<file path="src/rtl/seg7_disp_ctrl_if.sv">
// -----------------------------------------------------------------------------
// seg7_disp_ctrl_if
// CPU register bus for the 7-segment display front end.
//   we     : write strobe, one cycle per write
//   addr   : register select (0 hex text, 1 point/LES, 2 ctrl, 3 status)
//   wdata  : write data
//   rdata  : read data, combinational from addr
// master modport = bus initiator (CPU side), slave modport = seg7_disp_ctrl.
// -----------------------------------------------------------------------------
interface seg7_disp_ctrl_if;
    logic        we;
    logic [1:0]  addr;
    logic [31:0] wdata;
    logic [31:0] rdata;

    modport master (
        output we,
        output addr,
        output wdata,
        input  rdata
    );

    modport slave (
        input  we,
        input  addr,
        input  wdata,
        output rdata
    );
endinterface

</file>
<file path="src/rtl/seg7_disp_ctrl.sv">
// -----------------------------------------------------------------------------
// seg7_disp_ctrl
// Bus-facing front end of the 7-segment serial display path. CPU writes land in
// staging registers; a stable copy is presented to the segment driver and a
// one-cycle Start launches each serial transfer. busy covers the whole window.
//
// Ports
//   clk    in   system clock, rising edge
//   rst    in   synchronous reset, active low
//   bus    slave modport of seg7_disp_ctrl_if (we, addr, wdata, rdata)
//   Hexs   out  displayed hex/segment text
//   point  out  decimal-point enables
//   LES    out  digit blank/flash enables
//   flash  out  blink phase (flash_en & fcnt[FLASH_DIV])
//   Start  out  one-cycle transfer launch
//   busy   out  transfer window active (LOAD or SHIFT)
//
// Build option
//   SEG7_AUTO_REFRESH_EN : when defined, adds the auto-refresh timer and the
//                          ctrl.auto_en bit; otherwise neither exists.
// -----------------------------------------------------------------------------
module seg7_disp_ctrl #(
    parameter int unsigned SHIFT_CYCLES   = 140,
    parameter int unsigned REFRESH_CYCLES = 1_000_000,
    parameter int unsigned FLASH_DIV      = 24
) (
    input  logic                 clk,
    input  logic                 rst,
    seg7_disp_ctrl_if.slave      bus,
    output logic [31:0]          Hexs,
    output logic [7:0]           point,
    output logic [7:0]           LES,
    output logic                 flash,
    output logic                 Start,
    output logic                 busy
);

    typedef enum logic [1:0] {
        IDLE  = 2'd0,
        LOAD  = 2'd1,
        SHIFT = 2'd2
    } state_t;

    state_t      state_q, state_d;
    logic [31:0] cnt_q, cnt_d;
    logic [31:0] fcnt_q, fcnt_d;

    logic [31:0] stg_hex_q, stg_hex_d;
    logic [7:0]  stg_pt_q, stg_pt_d;
    logic [7:0]  stg_les_q, stg_les_d;
    logic        flash_en_q, flash_en_d;
    logic        pending_q, pending_d;

    logic [31:0] hex_q, hex_d;
    logic [7:0]  pt_q, pt_d;
    logic [7:0]  les_q, les_d;

    logic        wr_hex, wr_ptles, wr_ctrl;
    logic        refresh_hit;
    logic        auto_en;
    logic        load;

    assign wr_hex   = bus.we && (bus.addr == 2'd0);
    assign wr_ptles = bus.we && (bus.addr == 2'd1);
    assign wr_ctrl  = bus.we && (bus.addr == 2'd2);

    // A display update is taken exactly on the IDLE->LOAD edge.
    assign load = (state_q == IDLE) && pending_q;

`ifdef SEG7_AUTO_REFRESH_EN
    logic        auto_en_q, auto_en_d;
    logic [31:0] rcnt_q, rcnt_d;

    always_comb begin
        auto_en_d   = auto_en_q;
        rcnt_d      = rcnt_q;
        refresh_hit = 1'b0;
        if (wr_ctrl) begin
            auto_en_d = bus.wdata[0];
        end
        if (!auto_en_q) begin
            rcnt_d = '0;
        end else if (rcnt_q == 32'(REFRESH_CYCLES - 1)) begin
            rcnt_d      = '0;
            refresh_hit = 1'b1;
        end else begin
            rcnt_d = rcnt_q + 32'd1;
        end
    end

    always_ff @(posedge clk) begin
        if (!rst) begin
            auto_en_q <= 1'b0;
            rcnt_q    <= '0;
        end else begin
            auto_en_q <= auto_en_d;
            rcnt_q    <= rcnt_d;
        end
    end

    assign auto_en = auto_en_q;
`else
    assign refresh_hit = 1'b0;
    assign auto_en     = 1'b0;
`endif

    // Staging, control, pending and free-running blink counter.
    always_comb begin
        stg_hex_d  = stg_hex_q;
        stg_pt_d   = stg_pt_q;
        stg_les_d  = stg_les_q;
        flash_en_d = flash_en_q;
        fcnt_d     = fcnt_q + 32'd1;

        if (wr_hex) begin
            stg_hex_d = bus.wdata;
        end
        if (wr_ptles) begin
            stg_pt_d  = bus.wdata[15:8];
            stg_les_d = bus.wdata[7:0];
        end
        if (wr_ctrl) begin
            flash_en_d = bus.wdata[1];
        end

        // A write on the load edge re-arms pending, so the new value gets
        // its own transfer right after the current one.
        pending_d = (pending_q && !load) || wr_hex || wr_ptles || refresh_hit;
    end

    // Transfer FSM: next state, window counter and output snapshot.
    always_comb begin
        state_d = state_q;
        cnt_d   = cnt_q;
        hex_d   = hex_q;
        pt_d    = pt_q;
        les_d   = les_q;

        unique case (state_q)
            IDLE: begin
                if (pending_q) begin
                    state_d = LOAD;
                    hex_d   = stg_hex_q;
                    pt_d    = stg_pt_q;
                    les_d   = stg_les_q;
                end
            end
            LOAD: begin
                // SHIFT runs for SHIFT_CYCLES-1 cycles: counter values N-2..0.
                state_d = SHIFT;
                cnt_d   = 32'(SHIFT_CYCLES - 2);
            end
            SHIFT: begin
                if (cnt_q == '0) begin
                    state_d = IDLE;
                end else begin
                    cnt_d = cnt_q - 32'd1;
                end
            end
            default: begin
                state_d = IDLE;
                cnt_d   = '0;
            end
        endcase
    end

    always_ff @(posedge clk) begin
        if (!rst) begin
            state_q    <= IDLE;
            cnt_q      <= '0;
            fcnt_q     <= '0;
            stg_hex_q  <= '0;
            stg_pt_q   <= '0;
            stg_les_q  <= '0;
            flash_en_q <= 1'b0;
            pending_q  <= 1'b1;
            hex_q      <= '0;
            pt_q       <= '0;
            les_q      <= '0;
        end else begin
            state_q    <= state_d;
            cnt_q      <= cnt_d;
            fcnt_q     <= fcnt_d;
            stg_hex_q  <= stg_hex_d;
            stg_pt_q   <= stg_pt_d;
            stg_les_q  <= stg_les_d;
            flash_en_q <= flash_en_d;
            pending_q  <= pending_d;
            hex_q      <= hex_d;
            pt_q       <= pt_d;
            les_q      <= les_d;
        end
    end

    // Only one bit of the blink counter reaches an output.
    logic unused_fcnt;
    assign unused_fcnt = ^fcnt_q;

    always_comb begin
        bus.rdata = '0;
        unique case (bus.addr)
            2'd0:    bus.rdata = stg_hex_q;
            2'd1:    bus.rdata = {16'd0, stg_pt_q, stg_les_q};
            2'd2:    bus.rdata = {30'd0, flash_en_q, auto_en};
            default: bus.rdata = {30'd0, pending_q, busy};
        endcase
    end

    assign Hexs  = hex_q;
    assign point = pt_q;
    assign LES   = les_q;
    assign flash = flash_en_q & fcnt_q[FLASH_DIV];
    assign Start = (state_q == LOAD);
    assign busy  = (state_q != IDLE);

endmodule

</file>
<file path="src/flat_wrapper.sv">
// flat-port wrapper written by rule: the top's interface ports become plain ports
module seg7_disp_ctrl_flat 
#(
    parameter int unsigned SHIFT_CYCLES   = 140,
    parameter int unsigned REFRESH_CYCLES = 1_000_000,
    parameter int unsigned FLASH_DIV      = 24
)
  (clk, rst, Hexs, point, LES, flash, Start, busy, bus_we, bus_addr, bus_wdata, bus_rdata);
  seg7_disp_ctrl_if bus_i ();
  input  logic clk;
  input  logic rst;
  output logic [31:0] Hexs;
  output logic [7:0] point;
  output logic [7:0] LES;
  output logic flash;
  output logic Start;
  output logic busy;
  input wire logic [$bits(bus_i.we)-1:0] bus_we;
  input wire logic [$bits(bus_i.addr)-1:0] bus_addr;
  input wire logic [$bits(bus_i.wdata)-1:0] bus_wdata;
  output wire logic [$bits(bus_i.rdata)-1:0] bus_rdata;
  assign bus_i.we = bus_we;
  assign bus_i.addr = bus_addr;
  assign bus_i.wdata = bus_wdata;
  assign bus_rdata = bus_i.rdata;
  seg7_disp_ctrl #(.SHIFT_CYCLES(SHIFT_CYCLES), .REFRESH_CYCLES(REFRESH_CYCLES), .FLASH_DIV(FLASH_DIV)) u_core (.clk(clk), .rst(rst), .bus(bus_i), .Hexs(Hexs), .point(point), .LES(LES), .flash(flash), .Start(Start), .busy(busy));
endmodule
</file>
<file path="config.mk">
export PLATFORM = asap7
export DESIGN_NAME = seg7_disp_ctrl_flat
export DESIGN_NICKNAME = d
export VERILOG_FILES = /design/src/rtl/seg7_disp_ctrl_if.sv /design/src/rtl/seg7_disp_ctrl.sv /design/src/flat_wrapper.sv
export SDC_FILE = /design/constraint.sdc
export NUM_CORES = 1
export LEC_CHECK = 0
export BUFFER_PORTS_ARGS = -buffer_cell BUFx4_ASAP7_75t_R
export CORE_MARGIN = 1
export CORE_UTILIZATION = 40
export CORNER = BC
export CTS_CLUSTER_SIZE = 28
export DETAILED_ROUTE_END_ITERATION = 8
export PLACE_DENSITY = 0.58
export SLEW_MARGIN = 20
export SYNTH_ARGS = -nofsm -noshare
export SYNTH_HDL_FRONTEND = slang
export SYNTH_SLANG_ARGS = --single-unit
</file>
<file path="constraint.sdc">
# times in ps, capacitances in fF
create_clock -name clk -period 395 [get_ports clk]
set_input_delay 39.5 -clock clk [delete_from_list [all_inputs] [get_ports clk]]
set_output_delay 39.5 -clock clk [all_outputs]
set_load 0.5 [all_outputs]
</file>
==> results of run 1 <==
final timing paths:
kind         slack (ps)  cells after the start                   to
max                 114                      4                Start
min                   4                      2  u_core.stg_hex_q[1]
max reg2reg         132                      6      u_core.Hexs[28]
min reg2reg          45                      2    u_core.fcnt_q[21]
routing by layer:
metal | GRT usage | vias up | part of all wire
M5 | 0.0225 | 0 | 0.029
M3 | 0.143 | 313 | 0.45
M1 | - | 3061 | -
M4 | 0.0300 | 92 | 0.068
M7 | 0 | - | 0
M6 | 0 | 0 | 0
M2 | 0.193 | 4154 | 0.45
stage by stage:
stage / instances / setup slack (ps)
floorplan: 818 / 179
global placement: 1001 / 108
detailed placement: 1001 / 108
CTS: 1053 / 113
global route: 1064 / 103
finish: 1064 / 114
kinds of logic after synthesis:
kind of cell	count (synthesis)	share of synthesized area
flops	157	0.424
buf+inv	159	0.0869
simple gates	304	0.264
compound gates	192	0.216
xor+xnor	6	0.00891
critical path, stage by stage, from the launching register on:
cell and delay (ps):
DFFHQNx1 73, INVx1 37, NAND2x1 38, INVx1 10, BUFx4 19
repair_timing:
action	4_1_cts	5_1_grt
hold buffers	21	11
setup buffers	0	0
hold endpoints to repair	25	18
area by class of cell:
class / instances / share of cell area
multi-input cells: 502 / 0.416
flip-flops and latches: 157 / 0.359
repair buffers: 156 / 0.118
clock buffers: 18 / 0.0274
well taps: 120 / 0.0275
clock inverters: 13 / 0.0185
inverters: 98 / 0.0337
layout by cell type, fill, tap and decap left out, drive strengths merged:
| cell | n |
|---|---|
| AND2 | 21 |
| AND3 | 42 |
| AND4 | 21 |
| AND5 | 13 |
| AO21 | 12 |
| AO211 | 1 |
| AO22 | 7 |
| AO221 | 3 |
| AO31 | 4 |
| AO32 | 5 |
| AOI21 | 8 |
| AOI211 | 2 |
| AOI221 | 1 |
| BUF | 174 |
| CKINVDC | 4 |
| DFFHQN | 157 |
| INV | 107 |
| NAND2 | 117 |
| NAND3 | 8 |
| NOR2 | 25 |
| NOR3 | 1 |
| OA21 | 12 |
| OA211 | 116 |
| OA31 | 4 |
| OAI21 | 17 |
| OR2 | 9 |
| OR3 | 44 |
| OR4 | 1 |
| OR5 | 2 |
| XNOR2 | 1 |
| XOR2 | 5 |
power groups by stage:
stage	clock network (mW)	logic, mW	registers [mW]
6_report	0.560	1.61	0.922
5_1_grt	0.584	1.67	0.928
4_1_cts	0.565	1.61	0.923
3_5_place_dp	0	1.60	0.943
3_3_place_gp	0	1.60	0.943
2_1_floorplan	0	1.44	0.912
registers in the layout, indices dropped and copies added, names as in the netlist, 2 cells and up:
| register | count |
|---|---|
| u_core.fcnt_q | 25 |
| u_core.state_q | 2 |
| u_core.stg_pt_q | 8 |
| u_core.cnt_q | 32 |
| u_core.stg_hex_q | 32 |
| u_core.stg_les_q | 8 |
| u_core.LES | 8 |
| u_core.Hexs | 32 |
| u_core.point | 8 |
==> impl_metrics.ini, run 1 <==
[status]
status = finished, final reports clean

[placement]
gp_congestion = 0.561
io_buffer_count = 119
dpl.hpwl_um = 1530
dpl_cell_area_sq_um = 119

[clocking]
cts_resized = 0
clk_pin_slew_ps = 13
cts_buffer_depth = 2
ctsHtreeMaxLevel = 4
cts_tree = done
cts_inserted_buffers = 17
clk_latency_ps = 63
cts.sinks = 157
root_buffer = BUFx4

[synth]
syn_avg_cell_area_sq_um = 0.132
yosys_warnings = 1
yosysUniqueCellTypes = 42
synth.most_common_cell = DFFHQNx1
netlist_top_cells_count = 157 x DFFHQNx1, 117 x NAND2x1, 116 x OA211x2, 98 x INVx1, 48 x BUFx2
dominantRegCellSynth = DFFHQNx1
synth_cells = 818
syn_nets = 855
synth_area_leaders = DFFHQNx1 42%, OA211x2 13%, NAND2x1 9.5%
syn-cell-area_sq_um = 108
async_flop_share = 0
ys_seq_elements = 157
seq_area_frac_synth = 0.424
synth_top_area_frac = 0.424
synth_area_leader_cell = DFFHQNx1

[timing]
final-max-slew-violation-count = 0
whs_ps = 4.06
setup_viol = 0
tightest_slew_ps = 201
fin_worst_skew_ps = 4.67
rsz0062_at_grt = false
finalCritPeriodShare = 0.712
fmax_mhz = 3550
fin_crit_ps = 281
hold_viol = 0
fin_tns_setup_ps = 0
slew_headroom = 0.372

[die]
die_h_um = 18.4
std_cell_rows = 60
dieWidth_um = 18.4
core_sq_um = 265
io-pin-count = 120
design.die.area_sq_um = 340
initial_core_util = 0.408

[route]
drt-m2-wl_um = 1010
wl_um = 2240
viasPerCell = 7.16
wl_m3_um = 1010
drcViolationCount = 0
dr.first_iter.drc_count = 190
m4RoutedLength_um = 152
num_vias = 7620
antenna_left = 0
drtPass1Iterations = 5
wl_per_cell_um = 2.10

[pwr]
power_leakage_nw = 81.9
total_power_mw = 3.09
vdd_drop_max_v = 0.00999
pwr-share-comb = 0.520
p_sw_frac = 0.401
pwr-share-seq = 0.298
power.switching_mw = 1.24
power_density_mw_per_mm2 = 24300
clock_power_share = 0.181
p_int_mw = 1.85

[layout]
multi_input_area_sq_um = 52.9
fillers = 1352
finalNetCount = 969
syn2layout_area_growth_pct = 17.9
design_area_sq_um = 127
final_core_util = 0.481
diodes = 0
drive_gt1_frac = 0.397
seqCellArea_sq_um = 45.8

[hold_path]
hold_path_startpoint = bus_wdata[1]
hold_class = in -> reg

[setup_path]
timing.rr.start = u_core.state_q[0]
cp.required_ps = 356
arrival_ps = 242
cp-end-kind = output port
worstPathMaxFanout = 15
startpoint_type = flip-flop
crit_type = reg -> out
startpoint = u_core.state_q[0]

[global_route]
grt_max_degree = 81
grt_usage = 0.0787
grt_pass1_vias = 6971
grt_pass1_wl_um = 3520
gr-total-overflow = 0

[run]
cap_violations = 0
Note: power is estimated with default switching activity, not from simulation.
==> run 2: changes to the inputs <==
--- a/config.mk
+++ b/config.mk
@@ -11,7 +11,7 @@
 export CORNER = BC
 export CTS_CLUSTER_SIZE = 28
 export DETAILED_ROUTE_END_ITERATION = 8
-export PLACE_DENSITY = 0.58
+export PLACE_DENSITY = 0.6
 export SLEW_MARGIN = 20
 export SYNTH_ARGS = -nofsm -noshare
 export SYNTH_HDL_FRONTEND = slang
==> constraint.sdc (replaced) <==
# times in ps, capacitances in fF
create_clock -name clk -period 240 [get_ports clk]
set_input_delay 24 -clock clk [delete_from_list [all_inputs] [get_ports clk]]
set_output_delay 24 -clock clk [all_outputs]
set_load 0.5 [all_outputs]
==> run 2 against run 1 <==
  * Critical path depth grew 1
  * Routed wire length grew 1.5%
  * Via count grew 3.1%
  * Combinational power grew 71%
  * Highest routed layer unchanged
==> impl_metrics.ini, run 2 (synthesis gave the netlist of run 1 again) <==
[status]
status = finished, final reports clean

[placement]
gp_congestion = 0.575
dpl.hpwl_um = 1580
io_buffer_count = 119
pre_cts_slack_ps = 16.6

[pwr]
power_leakage_nw = 88.3
power_density_mw_per_mm2 = 39200
vdd_drop_max_v = 0.0158

[layout]
syn2layout_area_growth_pct = 24.1
final_common_cell = DFFHQNx1
final_cell_mix = 157 x DFFHQNx1, 120 x BUFx4, 117 x NAND2x1
diodes = 0
finalNetCount = 1035
fillers = 1369
drive_gt1_frac = 0.437

[route]
drtPass1Iterations = 4
wl_per_cell_um = 2.01
wl_um = 2270
viasPerCell = 6.95
antenna_left = 0
num_vias = 7858
drcViolationCount = 0
dr.first_iter.drc_count = 128

[timing]
final-max-slew-violation-count = 0
tightest_slew_ps = 105
fin_worst_skew_ps = 4.53
fin_crit_ps = 229
fmax_mhz = 4360
fin_tns_setup_ps = 0
worst_slack_ps = 10.6
setup_viol = 0
hold_viol = 0
rsz0062_at_grt = false
finalCritPeriodShare = 0.956
slew_headroom = 0.672

[hold_path]
hold_path_startpoint = rst
min_path_cells = 4
hold_class = in -> reg
hold-path-endpoint = u_core.fcnt_q[18]

[setup_path]
timing.rr.start = u_core.cnt_q[2]
r2r_slack_ps = 17
cp_slowest_cell = DFFHQNx1
r2r_end = u_core.cnt_q[3]
worstPathMaxFanout = 19
cpPeakStageDelay_ps = 46
cp.required_ps = 216
worstPathCellList = NAND2x1, BUFx6f, AND3x1, AO21x1, BUFx4
arrival_ps = 205
startpoint_type = flip-flop
cp-end-kind = output port
crit_type = reg -> out
reg2regPathDepth = 6

[global_route]
use_m2 = 0.198
use_m3 = 0.150
gr-total-overflow = 0
grt_usage = 0.0802
grt_max_degree = 66
grt_pass1_vias = 7201
grt_busiest_layer = M2
grt_pass1_wl_um = 3580
use_m4 = 0.0262

[die]
die_h_um = 18.4
initial_core_util = 0.408
core_sq_um = 265
std_cell_rows = 60
dieWidth_um = 18.4
design.die.area_sq_um = 340
io-pin-count = 120

[clocking]
cts_tree = done
cts.sinks = 157
ctsHtreeMaxLevel = 4
root_buffer = BUFx4
cts_inserted_buffers = 17
cts_buffer_depth = 2
clk_latency_ps = 63
clk_pin_slew_ps = 14

[run]
cap_violations = 0
[run 2: cell count changes in the layout (fill, tap and decap cells not counted), sizes merged]
| cell | change |
|---|---|
| INV | -4 |
| CKINVDC | +2 |
| BUF | +68 |
[run 2: per-stage QoR]
stage / power (mW) / utilization / cell area (sq um) / hold slack, ps / std cells
finish: 5.25 / 0.506 / 134 / 6.10 / 1130
global route: 5.41 / 0.506 / 134 / 4.48 / 1130
CTS: 5.28 / 0.505 / 134 / 5.43 / 1129
detailed placement: 4.23 / 0.460 / 122 / 44.6 / 1031
global placement: 4.24 / 0.460 / 122 / 44.6 / 1031
floorplan: 3.87 / - / 108 / 27.5 / 818
[run 2: area by class of cell]
type | instances | area [sq um] | area share
flip-flops and latches | 157 | 45.8 | 0.342
clock inverters | 11 | 2.55 | 0.0190
repair buffers | 222 | 20.5 | 0.153
multi-input cells | 502 | 52.9 | 0.395
well taps | 120 | 3.50 | 0.0261
clock buffers | 20 | 4.48 | 0.0334
inverters | 98 | 4.29 | 0.0320
[run 2: power by group]
part	internal [mW]	switching [mW]
combinational	1.32	1.43
sequential	1.34	0.125
clock	0.576	0.459
[run 2: how the worst max path moves through the flow]
stage          cells past startpoint               from  slack (ps)                to
2_1_floorplan                      6   u_core.cnt_q[14]          24  u_core.cnt_q[26]
3_3_place_gp                       6    u_core.cnt_q[2]          19  u_core.cnt_q[29]
3_5_place_dp                       6    u_core.cnt_q[1]          17  u_core.cnt_q[29]
4_1_cts                            5  u_core.state_q[1]         0.5      bus_rdata[0]
5_1_grt                            5  u_core.state_q[0]           1      bus_rdata[0]
6_report                           5  u_core.state_q[0]          11      bus_rdata[0]
[run 2: layer usage]
layer	part of all wire	vias to the layer above	wire length [um]
M1	-	3193	-
M2	0.43	4213	973
M3	0.47	366	1060
M4	0.076	86	172
M5	0.030	0	68
M6	0	0	0
M7	0	-	0
[run 2: worst max-delay path: cells and delay by family (launching register included)]
family / cells / cell delay [ps]
DFF: 1 / 46
and+or+nand+nor: 2 / 43
buffers and inverters: 2 / 40
AOI/OAI and AO/OA: 1 / 13
[run 2: what timing repair did]
item,in CTS,in global routing
hold endpoints to repair,58,0
setup endpoints to repair,1,1
hold buffers,67,0
setup buffers,0,1
pin swaps,0,1
resized for setup,1,2
==> run 3: changes to the inputs <==
--- a/config.mk
+++ b/config.mk
@@ -9,6 +9,7 @@
 export CORE_MARGIN = 1
 export CORE_UTILIZATION = 40
 export CORNER = BC
+export CTS_BUF_LIST = BUFx8_ASAP7_75t_R
 export CTS_CLUSTER_SIZE = 28
 export DETAILED_ROUTE_END_ITERATION = 8
 export PLACE_DENSITY = 0.6
==> run 3 against run 2 <==
  * Combinational power is essentially flat
  * Cell area shrank 2.9%
  * Maximum frequency grew 1.9%
  * Register-to-register slack is essentially flat
  * Clock power shrank 21%
  * Sequential share of layout area grew 1.0 points
  * Via count shrank 1.1%
  * Non-clock buffer count shrank 35
  * Clock skew shrank 0.29 ps
  * Sequential cell count is the same
  * Largest cell class unchanged
==> impl_metrics.ini, run 3 (synthesis gave the netlist of run 1 again) <==
[hold_path]
min_path_cells = 3
hold_class = in -> reg

[status]
status = finished, final reports clean

[global_route]
grt_pass1_wl_um = 3530
use_m3 = 0.148
grt_max_degree = 66
grt_usage = 0.0797
grt_pass1_vias = 7063
grt_busiest_layer = M2
use_m2 = 0.196
use_m4 = 0.0273
gr-total-overflow = 0

[route]
antenna_left = 0
drcViolationCount = 0
wl_um = 2250
wl_per_cell_um = 2.06
num_vias = 7774
dr.first_iter.drc_count = 145
drtPass1Iterations = 4
viasPerCell = 7.10

[layout]
final_core_util = 0.491
syn2layout_area_growth_pct = 20.5
fillers = 1374
final_common_cell = DFFHQNx1
final_cell_mix = 157 x DFFHQNx1, 119 x BUFx4, 117 x NAND2x1
seqCellArea_sq_um = 45.8
finalNetCount = 1000
drive_gt1_frac = 0.416
multi_input_area_sq_um = 52.9
design_area_sq_um = 130
diodes = 0

[timing]
whs_ps = 7.16
hold_viol = 0
tightest_slew_ps = 96.3
fin_crit_ps = 225
worst_slack_ps = 14.9
slew_headroom = 0.699
finalCritPeriodShare = 0.938
final-max-slew-violation-count = 0
fin_worst_skew_ps = 4.23
fmax_mhz = 4440
rsz0062_at_grt = false
setup_viol = 0
fin_tns_setup_ps = 0

[setup_path]
arrival_ps = 201
r2r_slack_ps = 16
startpoint_type = flip-flop
r2r_end = u_core.cnt_q[3]
crit_type = reg -> out
path_depth = 5
timing.rr.start = u_core.cnt_q[2]
crit_end = bus_rdata[0]
cp_top_family = buffers and inverters
cp_slowest_cell = DFFHQNx1
worstPathCellList = NAND2x1, BUFx3, AND3x1, AO21x1, BUFx4
cpPeakStageDelay_ps = 48
path_buf_inv = 2
reg2regPathDepth = 6
startpoint = u_core.state_q[1]
cp.required_ps = 216
worstPathMaxFanout = 19
cp-end-kind = output port

[pwr]
vdd_drop_max_v = 0.0158
power_leakage_nw = 85.1
power_density_mw_per_mm2 = 38500

[die]
std_cell_rows = 60
core_sq_um = 265
initial_core_util = 0.408
die_h_um = 18.4
io-pin-count = 120
dieWidth_um = 18.4
design.die.area_sq_um = 340

[clocking]
cts.sinks = 157
clk_latency_ps = 51
ctsHtreeMaxLevel = 4
root_buffer = BUFx8
cts_tree = done
clk_pin_slew_ps = 15
cts_buffer_depth = 2
cts_inserted_buffers = 17

[run]
cap_violations = 0

[placement]
io_buffer_count = 119
dpl.hpwl_um = 1580
dpl_cell_area_sq_um = 122
gp_congestion = 0.575
pre_cts_slack_ps = 16.6
[run 3: what timing repair did]
item / 4_1_cts / 5_1_grt
endpoints found under the hold margin: 50 / 0
hold buffers: 33 / 0
setup buffers: 0 / 0
resized for setup: 0 / 0
[run 3: final cells by class]
| class | count | area share |
|---|---|---|
| repair buffers | 187 | 0.138 |
| multi-input cells | 502 | 0.407 |
| clock buffers | 17 | 0.0229 |
| inverters | 98 | 0.0329 |
| well taps | 120 | 0.0269 |
| flip-flops and latches | 157 | 0.352 |
| clock inverters | 14 | 0.0214 |
[run 3: metal layers]
metal | routed length, um | vias up
M7 | 0 | -
M6 | 0 | 0
M5 | 66 | 0
M4 | 160 | 85
M3 | 1050 | 338
M2 | 980 | 4228
M1 | - | 3123
[run 3: worst reg2reg max path: cells and delay by family, from the launching register on]
kind / cells / stage delay, ps
simple gates: 3 / 101
compound gates: 2 / 42
buf+inv: 1 / 22
flops: 1 / 50
[run 3: worst min-delay path by stage]
stage | to | slack (ps) | from
global route | u_core.stg_hex_q[18] | 6 | bus_wdata[18]
finish | u_core.fcnt_q[18] | 7 | rst
detailed placement | u_core.fcnt_q[7] | 45 | u_core.fcnt_q[7]
global placement | u_core.fcnt_q[7] | 45 | u_core.fcnt_q[7]
floorplan | u_core.pending_q | 28 | bus_we
CTS | u_core.pending_q | 6 | bus_we
[run 3: where the power goes]
group / leakage (nW) / switching (mW) / internal (mW)
Clock: 3.86 / 0.445 / 0.371
Combinational: 55.6 / 1.42 / 1.31
Sequential: 25.6 / 0.128 / 1.34
[run 3: through the flow]
| stage | instances | power (mW) |
|---|---|---|
| after floorplan | 818 | 3.87 |
| after CTS | 1095 | 5.04 |
| after global routing | 1095 | 5.18 |
| after detailed placement | 1031 | 4.23 |
| after global placement | 1031 | 4.24 |
| final | 1095 | 5.01 |
